## src/rtl/regfile_ctrl_pkg.sv

```systemverilog
// Shared types and constants for the register-file arbiter slice.
package regfile_ctrl_pkg;
  localparam int unsigned DEPTH  = 4;
  localparam int unsigned ADDR_W = 2;
  localparam int unsigned REQ_A  = 0;
  localparam int unsigned REQ_B  = 1;

  typedef enum logic {
    IDLE  = 1'b0,
    CLEAR = 1'b1
  } state_t;
endpackage

```

## src/rtl/rr_arb2.sv

```systemverilog
// Two-way round-robin arbiter: one-hot grant, pointer selects the winner on a tie.
module rr_arb2
  import regfile_ctrl_pkg::*;
(
  input  logic [1:0] req,
  input  logic       en,
  input  logic       ptr,
  output logic [1:0] gnt
);

  always_comb begin
    gnt = '0;
    if (en) begin
      if (req[REQ_A] && req[REQ_B]) begin
        gnt[ptr] = 1'b1;
      end else begin
        gnt = req;
      end
    end
  end

endmodule

```

## src/rtl/regfile_arbiter.sv

```systemverilog
// Arbitrates two requesters onto a 4-entry register file and sequences a hardware clear.
module regfile_arbiter
  import regfile_ctrl_pkg::*;
#(
  parameter int unsigned N = 4
) (
  input  logic              clk,
  input  logic              rst_n,
  input  logic              req_a_valid,
  output logic              req_a_ready,
  input  logic              req_a_we,
  input  logic [ADDR_W-1:0] req_a_addr,
  input  logic [N-1:0]      req_a_wdata,
  output logic              rsp_a_valid,
  output logic [N-1:0]      rsp_a_rdata,
  input  logic              req_b_valid,
  output logic              req_b_ready,
  input  logic              req_b_we,
  input  logic [ADDR_W-1:0] req_b_addr,
  input  logic [N-1:0]      req_b_wdata,
  output logic              rsp_b_valid,
  output logic [N-1:0]      rsp_b_rdata,
  input  logic              clr_start,
  output logic              clr_busy,
  output logic              clr_done,
  output logic              rf_we,
  output logic [ADDR_W-1:0] rf_waddr,
  output logic [N-1:0]      rf_din,
  output logic [ADDR_W-1:0] rf_raddr,
  input  logic [N-1:0]      rf_dout
);

  state_t            state;
  logic [ADDR_W-1:0] clr_cnt;
  logic              ptr;
  logic [1:0]        req;
  logic [1:0]        gnt;
  logic              arb_en;
  logic              rd_a;
  logic              rd_b;

  assign req    = {req_b_valid, req_a_valid};
  // rst_n gates the grant so no handshake or write can slip through while reset is held
  assign arb_en = rst_n && (state == IDLE);

  rr_arb2 u_arb (
    .req (req),
    .en  (arb_en),
    .ptr (ptr),
    .gnt (gnt)
  );

  assign req_a_ready = gnt[REQ_A];
  assign req_b_ready = gnt[REQ_B];
  assign clr_busy    = (state == CLEAR);
  assign rd_a        = gnt[REQ_A] && !req_a_we;
  assign rd_b        = gnt[REQ_B] && !req_b_we;

  always_comb begin
    rf_we    = 1'b0;
    rf_waddr = '0;
    rf_din   = '0;
    rf_raddr = '0;
    if (state == CLEAR) begin
      rf_we    = 1'b1;
      rf_waddr = clr_cnt;
    end else if (gnt[REQ_A]) begin
      if (req_a_we) begin
        rf_we    = 1'b1;
        rf_waddr = req_a_addr;
        rf_din   = req_a_wdata;
      end else begin
        rf_raddr = req_a_addr;
      end
    end else if (gnt[REQ_B]) begin
      if (req_b_we) begin
        rf_we    = 1'b1;
        rf_waddr = req_b_addr;
        rf_din   = req_b_wdata;
      end else begin
        rf_raddr = req_b_addr;
      end
    end
  end

  always_ff @(posedge clk or negedge rst_n) begin
    if (!rst_n) begin
      state       <= IDLE;
      clr_cnt     <= '0;
      ptr         <= 1'(REQ_A);
      rsp_a_valid <= 1'b0;
      rsp_b_valid <= 1'b0;
      rsp_a_rdata <= '0;
      rsp_b_rdata <= '0;
      clr_done    <= 1'b0;
    end else begin
      rsp_a_valid <= rd_a;
      rsp_b_valid <= rd_b;
      if (rd_a) rsp_a_rdata <= rf_dout;
      if (rd_b) rsp_b_rdata <= rf_dout;
      clr_done <= 1'b0;
      if (gnt[REQ_A]) begin
        ptr <= 1'(REQ_B);
      end else if (gnt[REQ_B]) begin
        ptr <= 1'(REQ_A);
      end
      case (state)
        IDLE: begin
          if (clr_start) begin
            state   <= CLEAR;
            clr_cnt <= '0;
          end
        end
        CLEAR: begin
          clr_cnt <= clr_cnt + 1'b1;
          if (clr_cnt == ADDR_W'(DEPTH - 1)) begin
            state    <= IDLE;
            clr_done <= 1'b1;
          end
        end
        default: state <= IDLE;
      endcase
    end
  end

endmodule

```

## config.mk

```make
export PLATFORM = asap7
export DESIGN_NAME = regfile_arbiter
export DESIGN_NICKNAME = d
export VERILOG_FILES = /design/src/rtl/regfile_ctrl_pkg.sv /design/src/rtl/rr_arb2.sv /design/src/rtl/regfile_arbiter.sv
export SDC_FILE = /design/constraint.sdc
export NUM_CORES = 1
export LEC_CHECK = 0
export ABC_CLOCK_PERIOD_IN_PS = 660
export BUFFER_PORTS_ARGS = -buffer_cell BUFx3_ASAP7_75t_R
export CORE_ASPECT_RATIO = 0.6
export CORE_UTILIZATION = 42
export CORNER = WC
export DETAILED_ROUTE_END_ITERATION = 12
export HOLD_SLACK_MARGIN = 3.0
export PLACE_DENSITY = 0.75
export SETUP_SLACK_MARGIN = 30.0
export SKIP_CTS_REPAIR_TIMING = 1
export SLEW_MARGIN = 20
export SYNTH_ARGS = -nofsm -noshare
export SYNTH_HDL_FRONTEND = slang
export SYNTH_SLANG_ARGS = --single-unit
export TNS_END_PERCENT = 10
```

## constraint.sdc

```tcl
# times in ps, capacitances in fF
create_clock -name clk -period 660 [get_ports clk]
set_clock_uncertainty 5 [all_clocks]
set_input_delay 66 -clock clk [delete_from_list [all_inputs] [get_ports clk]]
set_output_delay 66 -clock clk [all_outputs]
set_load 1 [all_outputs]
```

==> impl_metrics.py, run 1 <==
metrics = {
    "run_status": {
        "status": "complete, no violations",
    },
    "route": {
        "wl_per_cell_um": 1.62,
        "drt-initial-drc-count": 22,
        "drt.antenna.violating_nets": 0,
        "drtPass1Iterations": 2,
        "wl_m3_um": 133,
        "vias": 1026,
        "via_per_inst": 5.86,
        "drc": 0,
        "wl_m2_um": 87,
        "m4_wirelength_um": 25,
        "totalWireLength_um": 284,
    },
    "placed_design": {
        "port_buffers": 45,
        "place.gp.congestion": 0.488,
        "placed_cells": 170,
        "dp_hpwl_um": 246,
    },
    "clocking": {
        "cts_inserted_buffers": 3,
        "insertion_delay_ps": 64,
        "cts-root-buf": "BUFx2",
        "htree_levels": 1,
        "clkTransAtPathRegs_ps": 40,
        "clk_path_buf_depth": 2,
        "cts.sinks": 15,
        "cts_tree": "built",
    },
    "sta": {
        "tns_ps": 0,
        "slew_headroom_pct": 49.4,
        "tightest_slew_ps": 162,
        "period_needed_ps": 502,
        "maxSlewViolCount": 0,
        "finalHoldViolations": 0,
        "period_share_pct": 76.1,
        "setup_viol": 0,
        "rsz0062_at_grt": "no",
        "fmax_ghz": 1.99,
    },
    "critical_path": {
        "worstSetupEndpointType": "primary output",
        "critPathMaxFanout": 11,
        "worst_ep_arrival_time_ps": 431,
        "cpPeakStageDelay_ps": 159,
        "crit_chain": "AND3x4, AND3x4, AO32x1, BUFx3",
        "path_common_cell": "AND3x4",
        "cp.required_ps": 589,
        "crit_slowest_cell": "DFFASRHQNx1",
        "path_class": "reg2out",
        "startpoint_type": "flip-flop",
        "path_buf_inv": 1,
        "crit_family": "flip-flops",
    },
    "synthesis": {
        "ys_seq_area_share_pct": 44.8,
        "yosysTopAreaCellShare_pct": 44.8,
        "ys_ff_latch": 15,
        "synth_top_area_cell": "DFFASRHQNx1",
        "syn_area_per_cell_um2": 0.143,
        "yosys.cell_types.count": 25,
        "synth_area_leaders": "DFFASRHQNx1, AO32x1, INVx1, BUFx3, OA21x2",
        "syn_area_um2": 12.7,
        "synth_warnings": 1,
        "synthCells": 89,
    },
    "die": {
        "die_h_um": 6.26,
        "die_area_um2": 56.9,
        "design.core.area_um2": 28.4,
        "rows": 15,
        "die_x_um": 9.09,
        "start_util_pct": 44.6,
        "ioPinCount": 46,
    },
    "power": {
        "cellLeakagePower_nw": 202,
        "powerDensity_mw_per_mm2": 5810,
        "vdd.ir_drop.worst_v": 0.00119,
    },
    "finish": {
        "fin_util_pct": 62.7,
        "fin_cells": 175,
        "nFillCells": 163,
        "final_nets": 169,
        "final_common_cell": "BUFx3",
        "antenna_cells": 0,
        "layout_common_cells": "BUFx3, INVx1, DFFASRHQNx1, TIEHIx1, AO32x1",
        "drive_gt1_share_pct": 44.1,
        "area_growth_pct": 40.5,
    },
    "grt": {
        "grt_max_degree": 21,
        "grt_pass1_vias": 1038,
        "grt_pass1_wl_um": 453,
        "grt_usage_pct": 6.73,
        "overflow": 0,
    },
    "flow_run": {
        "drv_cap": 0,
    },
    "min_path": {
        "hold_class": "in2async",
    },
}
-- cells in the mapped netlist --
library cell / instances
NOR2x1: 2
AND3x1: 4
AND4x1: 2
INVx1: 16
OAI21x1: 2
DFFASRHQNx1: 15
TIEHIx1: 1
AO211x2: 1
AND2x2: 1
BUFx3: 6
NAND2x1: 5
NAND3x1: 1
AO21x1: 4
XNOR2x2: 1
BUFx6f: 1
AND3x4: 2
AND5x1: 1
AO32x1: 6
OR3x1: 4
BUFx4f: 1
AOI21x1: 2
OA21x2: 5
INVx4: 2
NAND2x2: 2
AO221x1: 2
-- final timing paths --
kind	start	to	slack [ps]	cells after the start
min reg2reg	rsp_a_rdata[3]$_DFFE_PN0P_	rsp_a_rdata[3]$_DFFE_PN0P_	97	2
max	clr_busy$_DFF_PN0_	rf_din[2]	158	4
min in group clk	rf_dout[0]	rsp_a_rdata[0]$_DFFE_PN0P_	23	2
max reg2reg	clr_busy$_DFF_PN0_	rsp_a_rdata[1]$_DFFE_PN0P_	300	3
max in group asynchronous	rst_n	rsp_a_valid$_DFF_PN0_	602	2
min	rst_n	rsp_b_rdata[0]$_DFFE_PN0P_	16	2
-- worst reg2reg max path, stage delays in order, from the launching register on --
cell	delay (ps)
DFFASRHQNx1	159
NAND3x1	57
AO211x2	70
OA21x2	44
-- layout make-up --
cell class              count  area [µm²]  share of cell area, %
flip-flops and latches     15        5.69                   31.9
multi-input cells          47        5.29                   29.7
repair buffers             46        4.01                   22.5
inverters                  18       0.875                   4.91
well taps                  30       0.875                   4.91
tie cells                  15       0.656                   3.68
clock buffers               4       0.423                   2.37
-- routing by layer --
layer	global-route usage [%]	vias up	share of wire [%]
M7	0	-	0
M6	0	0	0
M5	4.95	0	13
M4	2.63	39	8.8
M3	12.8	78	47
M2	13.1	516	31
M1	-	393	-
-- logic make-up after synthesis --
logic type      count (synthesis)  synth area share, %
compound gates                 22                 20.1
xor+xnor                        1                 1.26
buf+inv                        26                 13.1
flops                          15                 44.8
other cells                     1                0.345
simple gates                   24                 20.3
-- power breakdown --
group / internal [mW] / switching [mW]
clock network: 0.00859 / 0.00667
logic: 0.0278 / 0.0193
registers: 0.0324 / 0.00861
total: 0.0687 / 0.0346
-- flip-flops by register name (all words and copies together), names as in the netlist --
register / flops
rsp_b_valid: 1
rsp_b_rdata: 4
clr_cnt: 2
clr_busy: 1
rsp_a_rdata: 4
clr_done: 1
ptr: 1
rsp_a_valid: 1
-- per-stage QoR --
stage / power [mW] / worst slack, ps / area (µm²) / hold WS, ps
global placement: 0.0879 / 244 / 17.3 / 73.1
detailed placement: 0.0890 / 238 / 17.3 / 73.5
CTS: 0.104 / 160 / 17.7 / -8.03
finish: 0.104 / 158 / 17.8 / 15.7
floorplan: 0.0700 / 290 / 13.3 / 32.8
global route: 0.108 / 146 / 17.8 / 15.6
(Power assumes the default switching activity.)
==> inputs of run 2 (changes only) <==
Settings changed: ABC_AREA from default to 1, ABC_CLOCK_PERIOD_IN_PS 660 to 525, PLACE_DENSITY 0.75 to 0.71.
Clock period 660 ps to 525 ps, I/O delays scaled along.
==> run 2 against run 1 <==
Utilization is 1.8 points lower. Sequential share of layout area shrank 6.8 points. Non-clock buffer count grew 11. First-iteration DRC count is 86% lower. Critical path depth rose by 1. Hold slack got worse by 3.9 ps. Critical path type unchanged. Critical endpoint is now rf_raddr[1]. Largest power group unchanged. Highest routed layer unchanged.
==> impl_metrics.py, run 2 <==
metrics = {
    "run_status": {
        "status": "complete, no violations",
    },
    "clocking": {
        "clkTransAtPathRegs_ps": 46,
        "insertion_delay_ps": 65,
        "htree_levels": 1,
        "clk_path_buf_depth": 2,
        "cts-root-buf": "BUFx2",
        "cts_inserted_buffers": 3,
        "cts_tree": "built",
        "cts.sinks": 15,
    },
    "synthesis": {
        "synth_warnings": 1,
        "synth_top_area_cell": "DFFASRHQNx1",
        "yosys.area_share.simple_pct": 39.3,
        "ys.flop_type": "DFFASRHQNx1",
        "synth.most_common_cell": "INVx1",
        "syn_area_per_cell_um2": 0.141,
        "yosysTopAreaCellShare_pct": 34.0,
        "ys_ff_latch": 15,
        "synthAdderAreaFrac_pct": 0,
        "ys_seq_area_share_pct": 34.0,
        "synth_compound_area_share_pct": 14.2,
        "synthXorXnorAreaFrac_pct": 0,
        "async_reset_ff_share_pct": 100,
        "ys_top_cells_by_count": "INVx1, NAND3x1, DFFASRHQNx1, OAI21x1, NAND2x1",
        "synth_comb_area_leader": "simple AND/OR/NAND/NOR gates",
        "syn_area_um2": 16.7,
        "synth_area_leaders": "DFFASRHQNx1, NAND3x1, OAI21x1, NAND2x2, INVx1",
        "yosys.cell_types.count": 18,
        "synthCells": 119,
    },
    "critical_path": {
        "worst_ep_arrival_time_ps": 421,
        "r2r_cells": 5,
        "reg2reg_slack_ps": 121,
        "crit_slowest_cell": "DFFASRHQNx1",
        "path_class": "reg2out",
        "critPathMaxFanout": 10,
        "startpoint_type": "flip-flop",
        "crit_chain": "NAND2x2, AOI21x1, NAND2x1, OAI21x1, BUFx3",
        "cp.required_ps": 468,
        "worstSetupEndpointType": "primary output",
        "cpPeakStageDelay_ps": 133,
    },
    "route": {
        "drt.antenna.violating_nets": 0,
        "via_per_inst": 5.51,
        "wl_per_cell_um": 1.56,
        "totalWireLength_um": 346,
        "drt-initial-drc-count": 3,
        "drc": 0,
        "vias": 1224,
        "drtPass1Iterations": 2,
    },
    "placed_design": {
        "dp_hpwl_um": 285,
        "place.gp.congestion": 0.506,
        "port_buffers": 45,
    },
    "sta": {
        "period_needed_ps": 479,
        "setup_viol": 0,
        "tightest_slew_ps": 178,
        "fmax_ghz": 2.09,
        "maxSlewViolCount": 0,
        "slew_headroom_pct": 44.4,
        "period_share_pct": 91.2,
        "tns_ps": 0,
        "rsz0062_at_grt": "yes",
        "finalHoldViolations": 0,
        "hold_slack_ps": 11.8,
    },
    "die": {
        "die_x_um": 10.1,
        "design.core.area_um2": 37.2,
        "die_area_um2": 69.9,
        "rows": 17,
        "die_h_um": 6.89,
        "start_util_pct": 45.0,
        "ioPinCount": 46,
    },
    "finish": {
        "area_growth_pct": 35.4,
        "regArea_um2": 5.69,
        "final_nets": 212,
        "final_common_cell": "BUFx3",
        "nFillCells": 198,
        "multi_input_area_um2": 8.95,
        "layout_common_cells": "BUFx3, INVx1, NAND3x1",
        "reg_top3": "rsp_a_rdata (4), rsp_b_rdata (4), clr_cnt (2)",
        "antenna_cells": 0,
        "drive_gt1_share_pct": 42.6,
    },
    "grt": {
        "grt_usage_pct": 6.17,
        "grt_max_degree": 19,
        "overflow": 0,
        "grt_pass1_wl_um": 543,
        "grt_pass1_vias": 1173,
    },
    "min_path": {
        "hold_class": "in2reg",
        "worstHoldPathCells": 3,
    },
    "power": {
        "powerDensity_mw_per_mm2": 6390,
        "cellLeakagePower_nw": 253,
        "vdd.ir_drop.worst_v": 0.00187,
    },
    "flow_run": {
        "drv_cap": 0,
    },
}
run 2: cell types whose count changed after synthesis, sizes merged, moves of 6 or more:
cell	change
NAND2	+13
NOR2	+7
AO32	-6
OAI21	+12
INV	+6
NAND3	+17
AND3	-6
run 2: metrics by stage:
stage | setup slack [ps] | util, % | area [µm²] | instances | power (mW)
CTS | 23.4 | 58.6 | 21.8 | 211 | 0.142
detailed placement | 103 | 57.5 | 21.4 | 207 | 0.123
finish | 46.3 | 60.9 | 22.6 | 222 | 0.145
floorplan | 185 | - | 17.3 | 133 | 0.0998
global route | 25.3 | 60.9 | 22.6 | 222 | 0.151
global placement | 108 | 57.5 | 21.4 | 207 | 0.122
run 2: power by group:
group          leakage (nW)  internal [mW]  total, mW  switching [mW]
Clock                  7.07         0.0108     0.0197         0.00887
Sequential             33.3         0.0392     0.0461         0.00681
Combinational           213         0.0388     0.0790          0.0400
Total                   253         0.0888      0.145          0.0557
run 2: cell families (layout without fill, tap and decap cells):
group,after synthesis,after routing
compound gates,21,21
buf+inv,30,85
flops,15,15
other cells,1,15
simple gates,52,52
run 2: layout make-up:
| cell class | count | area share (%) |
|---|---|---|
| tie cells | 15 | 2.90 |
| inverters | 24 | 4.76 |
| well taps | 34 | 4.38 |
| multi-input cells | 73 | 39.5 |
| flip-flops and latches | 15 | 25.1 |
| clock buffers | 4 | 1.87 |
| repair buffers | 57 | 21.4 |
run 2: worst paths after layout:
| kind | from | end |
|---|---|---|
| worst max-delay path | clr_busy$_DFF_PN0_ | rf_raddr[1] |
| max in group asynchronous | rst_n | rsp_a_valid$_DFF_PN0_ |
| worst min-delay path | rf_dout[0] | rsp_b_rdata[0]$_DFFE_PN0P_ |
| worst min register to register | ptr$_DFFE_PN0P_ | ptr$_DFFE_PN0P_ |
| min in group asynchronous | rst_n | rsp_b_rdata[0]$_DFFE_PN0P_ |
| worst max register to register | clr_busy$_DFF_PN0_ | rsp_a_rdata[0]$_DFFE_PN0P_ |
run 2: worst max-delay path: cells and delay by family (launching register included):
| kind | cells | cell delay [ps] |
|---|---|---|
| flops | 1 | 133 |
| buf+inv | 1 | 32 |
| compound gates | 2 | 114 |
| simple gates | 2 | 76 |
run 2: layer usage:
layer / global-route usage [%] / up-vias / wire, µm
M7: 0 / - / 0
M6: 0 / 0 / 0
M5: 2.38 / 0 / 16
M4: 4.10 / 20 / 42
M3: 10.7 / 69 / 154
M2: 13.4 / 649 / 132
M1: - / 486 / -
==> inputs of run 3 (changes only) <==
Settings changed: CORE_UTILIZATION 42 to 30, CTS_BUF_LIST from default to BUFx4_ASAP7_75t_R BUFx8_ASAP7_75t_R BUFx16f_ASAP7_75t_R, PLACE_DENSITY 0.71 to 0.56.
==> run 3 against run 2 <==
Fmax up 1.3%. Routed wire length grew 0.87%. Register-to-register slack improved by 14 ps. Clock power decreased by 13%. Count of clock-buffer cells in the layout fell by 1. First-iteration DRC count grew to 2.7 times the previous value. Critical endpoint unchanged.
==> impl_metrics.py, run 3 (synthesis gave the netlist of run 2 again) <==
metrics = {
    "finish": {
        "nFillCells": 285,
        "area_growth_pct": 37.1,
        "final_common_cell": "BUFx3",
        "fin_cells": 231,
        "drive_gt1_share_pct": 42.9,
        "layout_common_cells": "BUFx3, INVx1, NAND3x1",
        "antenna_cells": 0,
        "reg_top3": "rsp_a_rdata (4), rsp_b_rdata (4), clr_cnt (2)",
        "final_nets": 213,
    },
    "critical_path": {
        "worstSetupEndpointType": "primary output",
        "cp.required_ps": 468,
        "crit_chain": "NAND2x2, AOI21x1, NAND2x1, OAI21x1, BUFx3",
        "path_class": "reg2out",
        "crit_family": "flip-flops",
        "path_buf_inv": 1,
        "startpoint_type": "flip-flop",
        "critPathMaxFanout": 10,
        "worst_ep_arrival_time_ps": 415,
        "path_depth": 5,
        "r2r_cells": 5,
        "cpPeakStageDelay_ps": 121,
        "crit_slowest_cell": "DFFASRHQNx1",
    },
    "sta": {
        "setup_viol": 0,
        "tightest_slew_ps": 173,
        "fmax_ghz": 2.12,
        "slew_headroom_pct": 46.0,
        "setup_slack_ps": 52.4,
        "rsz0062_at_grt": "no",
        "finalHoldViolations": 0,
        "period_needed_ps": 473,
        "tns_ps": 0,
        "maxSlewViolCount": 0,
        "period_share_pct": 90.0,
    },
    "die": {
        "rows": 21,
        "ioPinCount": 46,
        "die_h_um": 7.78,
        "die_area_um2": 90.6,
        "die_x_um": 11.6,
        "start_util_pct": 30.7,
        "design.core.area_um2": 54.5,
    },
    "placed_design": {
        "placed_cells": 215,
        "dp_hpwl_um": 291,
        "place_ws_ps": 94.2,
        "place.gp.congestion": 0.511,
        "port_buffers": 45,
    },
    "route": {
        "drtPass1Iterations": 2,
        "drt.antenna.violating_nets": 0,
        "vias": 1183,
        "wl_m3_um": 138,
        "via_per_inst": 5.12,
        "drc": 0,
        "totalWireLength_um": 349,
        "wl_m2_um": 148,
        "wl_per_cell_um": 1.51,
        "drt-initial-drc-count": 8,
        "m4_wirelength_um": 45,
    },
    "clocking": {
        "cts_inserted_buffers": 3,
        "htree_levels": 1,
        "insertion_delay_ps": 72,
        "clk_path_buf_depth": 2,
        "cts-root-buf": "BUFx4",
        "cts_tree": "built",
        "cts.sinks": 15,
        "clkTransAtPathRegs_ps": 29,
    },
    "grt": {
        "overflow": 0,
        "grt_max_degree": 19,
        "grt_pass1_vias": 1137,
        "grt_pass1_wl_um": 556,
        "grt_usage_pct": 4.94,
    },
    "power": {
        "powerDensity_mw_per_mm2": 6200,
        "cellLeakagePower_nw": 253,
        "vdd.ir_drop.worst_v": 0.00211,
    },
    "flow_run": {
        "drv_cap": 0,
    },
    "run_status": {
        "status": "complete, no violations",
    },
    "min_path": {
        "hold_class": "in2reg",
        "worstHoldPathCells": 3,
    },
}
run 3: changes by cell type in the layout (fill, tap and decap cells not counted), sizes merged:
cell,previous run,this run
INV,24,25
run 3: per-stage QoR:
stage,cell area (µm²),total power [mW],hold WS (ps),utilization (%)
floorplan,17.3,0.0998,19.3,-
global placement,21.6,0.122,60.1,39.6
detailed placement,21.6,0.123,60.1,39.6
CTS,22.0,0.140,-25.4,40.3
global route,22.9,0.149,8.59,42.1
finish,22.9,0.142,10.6,42.1
run 3: layer usage:
metal,global-route usage (%),part of all wire (%),vias up
M4,3.40,13,20
M5,1.94,4.9,0
M6,0,0,0
M1,-,-,489
M3,8.00,40,70
M2,11.2,42,604
M7,0,0,-
run 3: worst paths after layout:
| check | end | start | slack (ps) |
|---|---|---|---|
| worst max register to register | rsp_a_rdata[0]$_DFFE_PN0P_ | clr_busy$_DFF_PN0_ | 135 |
| min in group asynchronous | rsp_a_rdata[0]$_DFFE_PN0P_ | rst_n | 37 |
| worst min-delay path | rsp_b_rdata[1]$_DFFE_PN0P_ | rf_dout[1] | 11 |
| worst min register to register | ptr$_DFFE_PN0P_ | ptr$_DFFE_PN0P_ | 87 |
| max in group asynchronous | rsp_b_rdata[3]$_DFFE_PN0P_ | rst_n | 442 |
| worst max-delay path | rf_raddr[1] | clr_busy$_DFF_PN0_ | 52 |
run 3: tightest hold or removal path, cell delays in order:
cell and delay [ps]:
BUFx3 25, NAND3x1 23, NAND2x1 12
run 3: layout make-up:
cell class / count / area [µm²] / share of cell area, %
clock buffers: 3 / 0.306 / 1.34
tie cells: 15 / 0.656 / 2.86
well taps: 42 / 1.22 / 5.34
inverters: 24 / 1.08 / 4.71
clock inverters: 1 / 0.0583 / 0.254
repair buffers: 58 / 4.96 / 21.6
multi-input cells: 73 / 8.95 / 39.1
flip-flops and latches: 15 / 5.69 / 24.8
run 3: power by group:
| group | internal [mW] | leakage [nW] | switching (mW) | total (mW) |
|---|---|---|---|---|
| sequential | 0.0394 | 33.3 | 0.00638 | 0.0458 |
| combinational | 0.0394 | 214 | 0.0397 | 0.0792 |
| clock | 0.00843 | 5.66 | 0.00863 | 0.0171 |
| total | 0.0872 | 253 | 0.0547 | 0.142 |
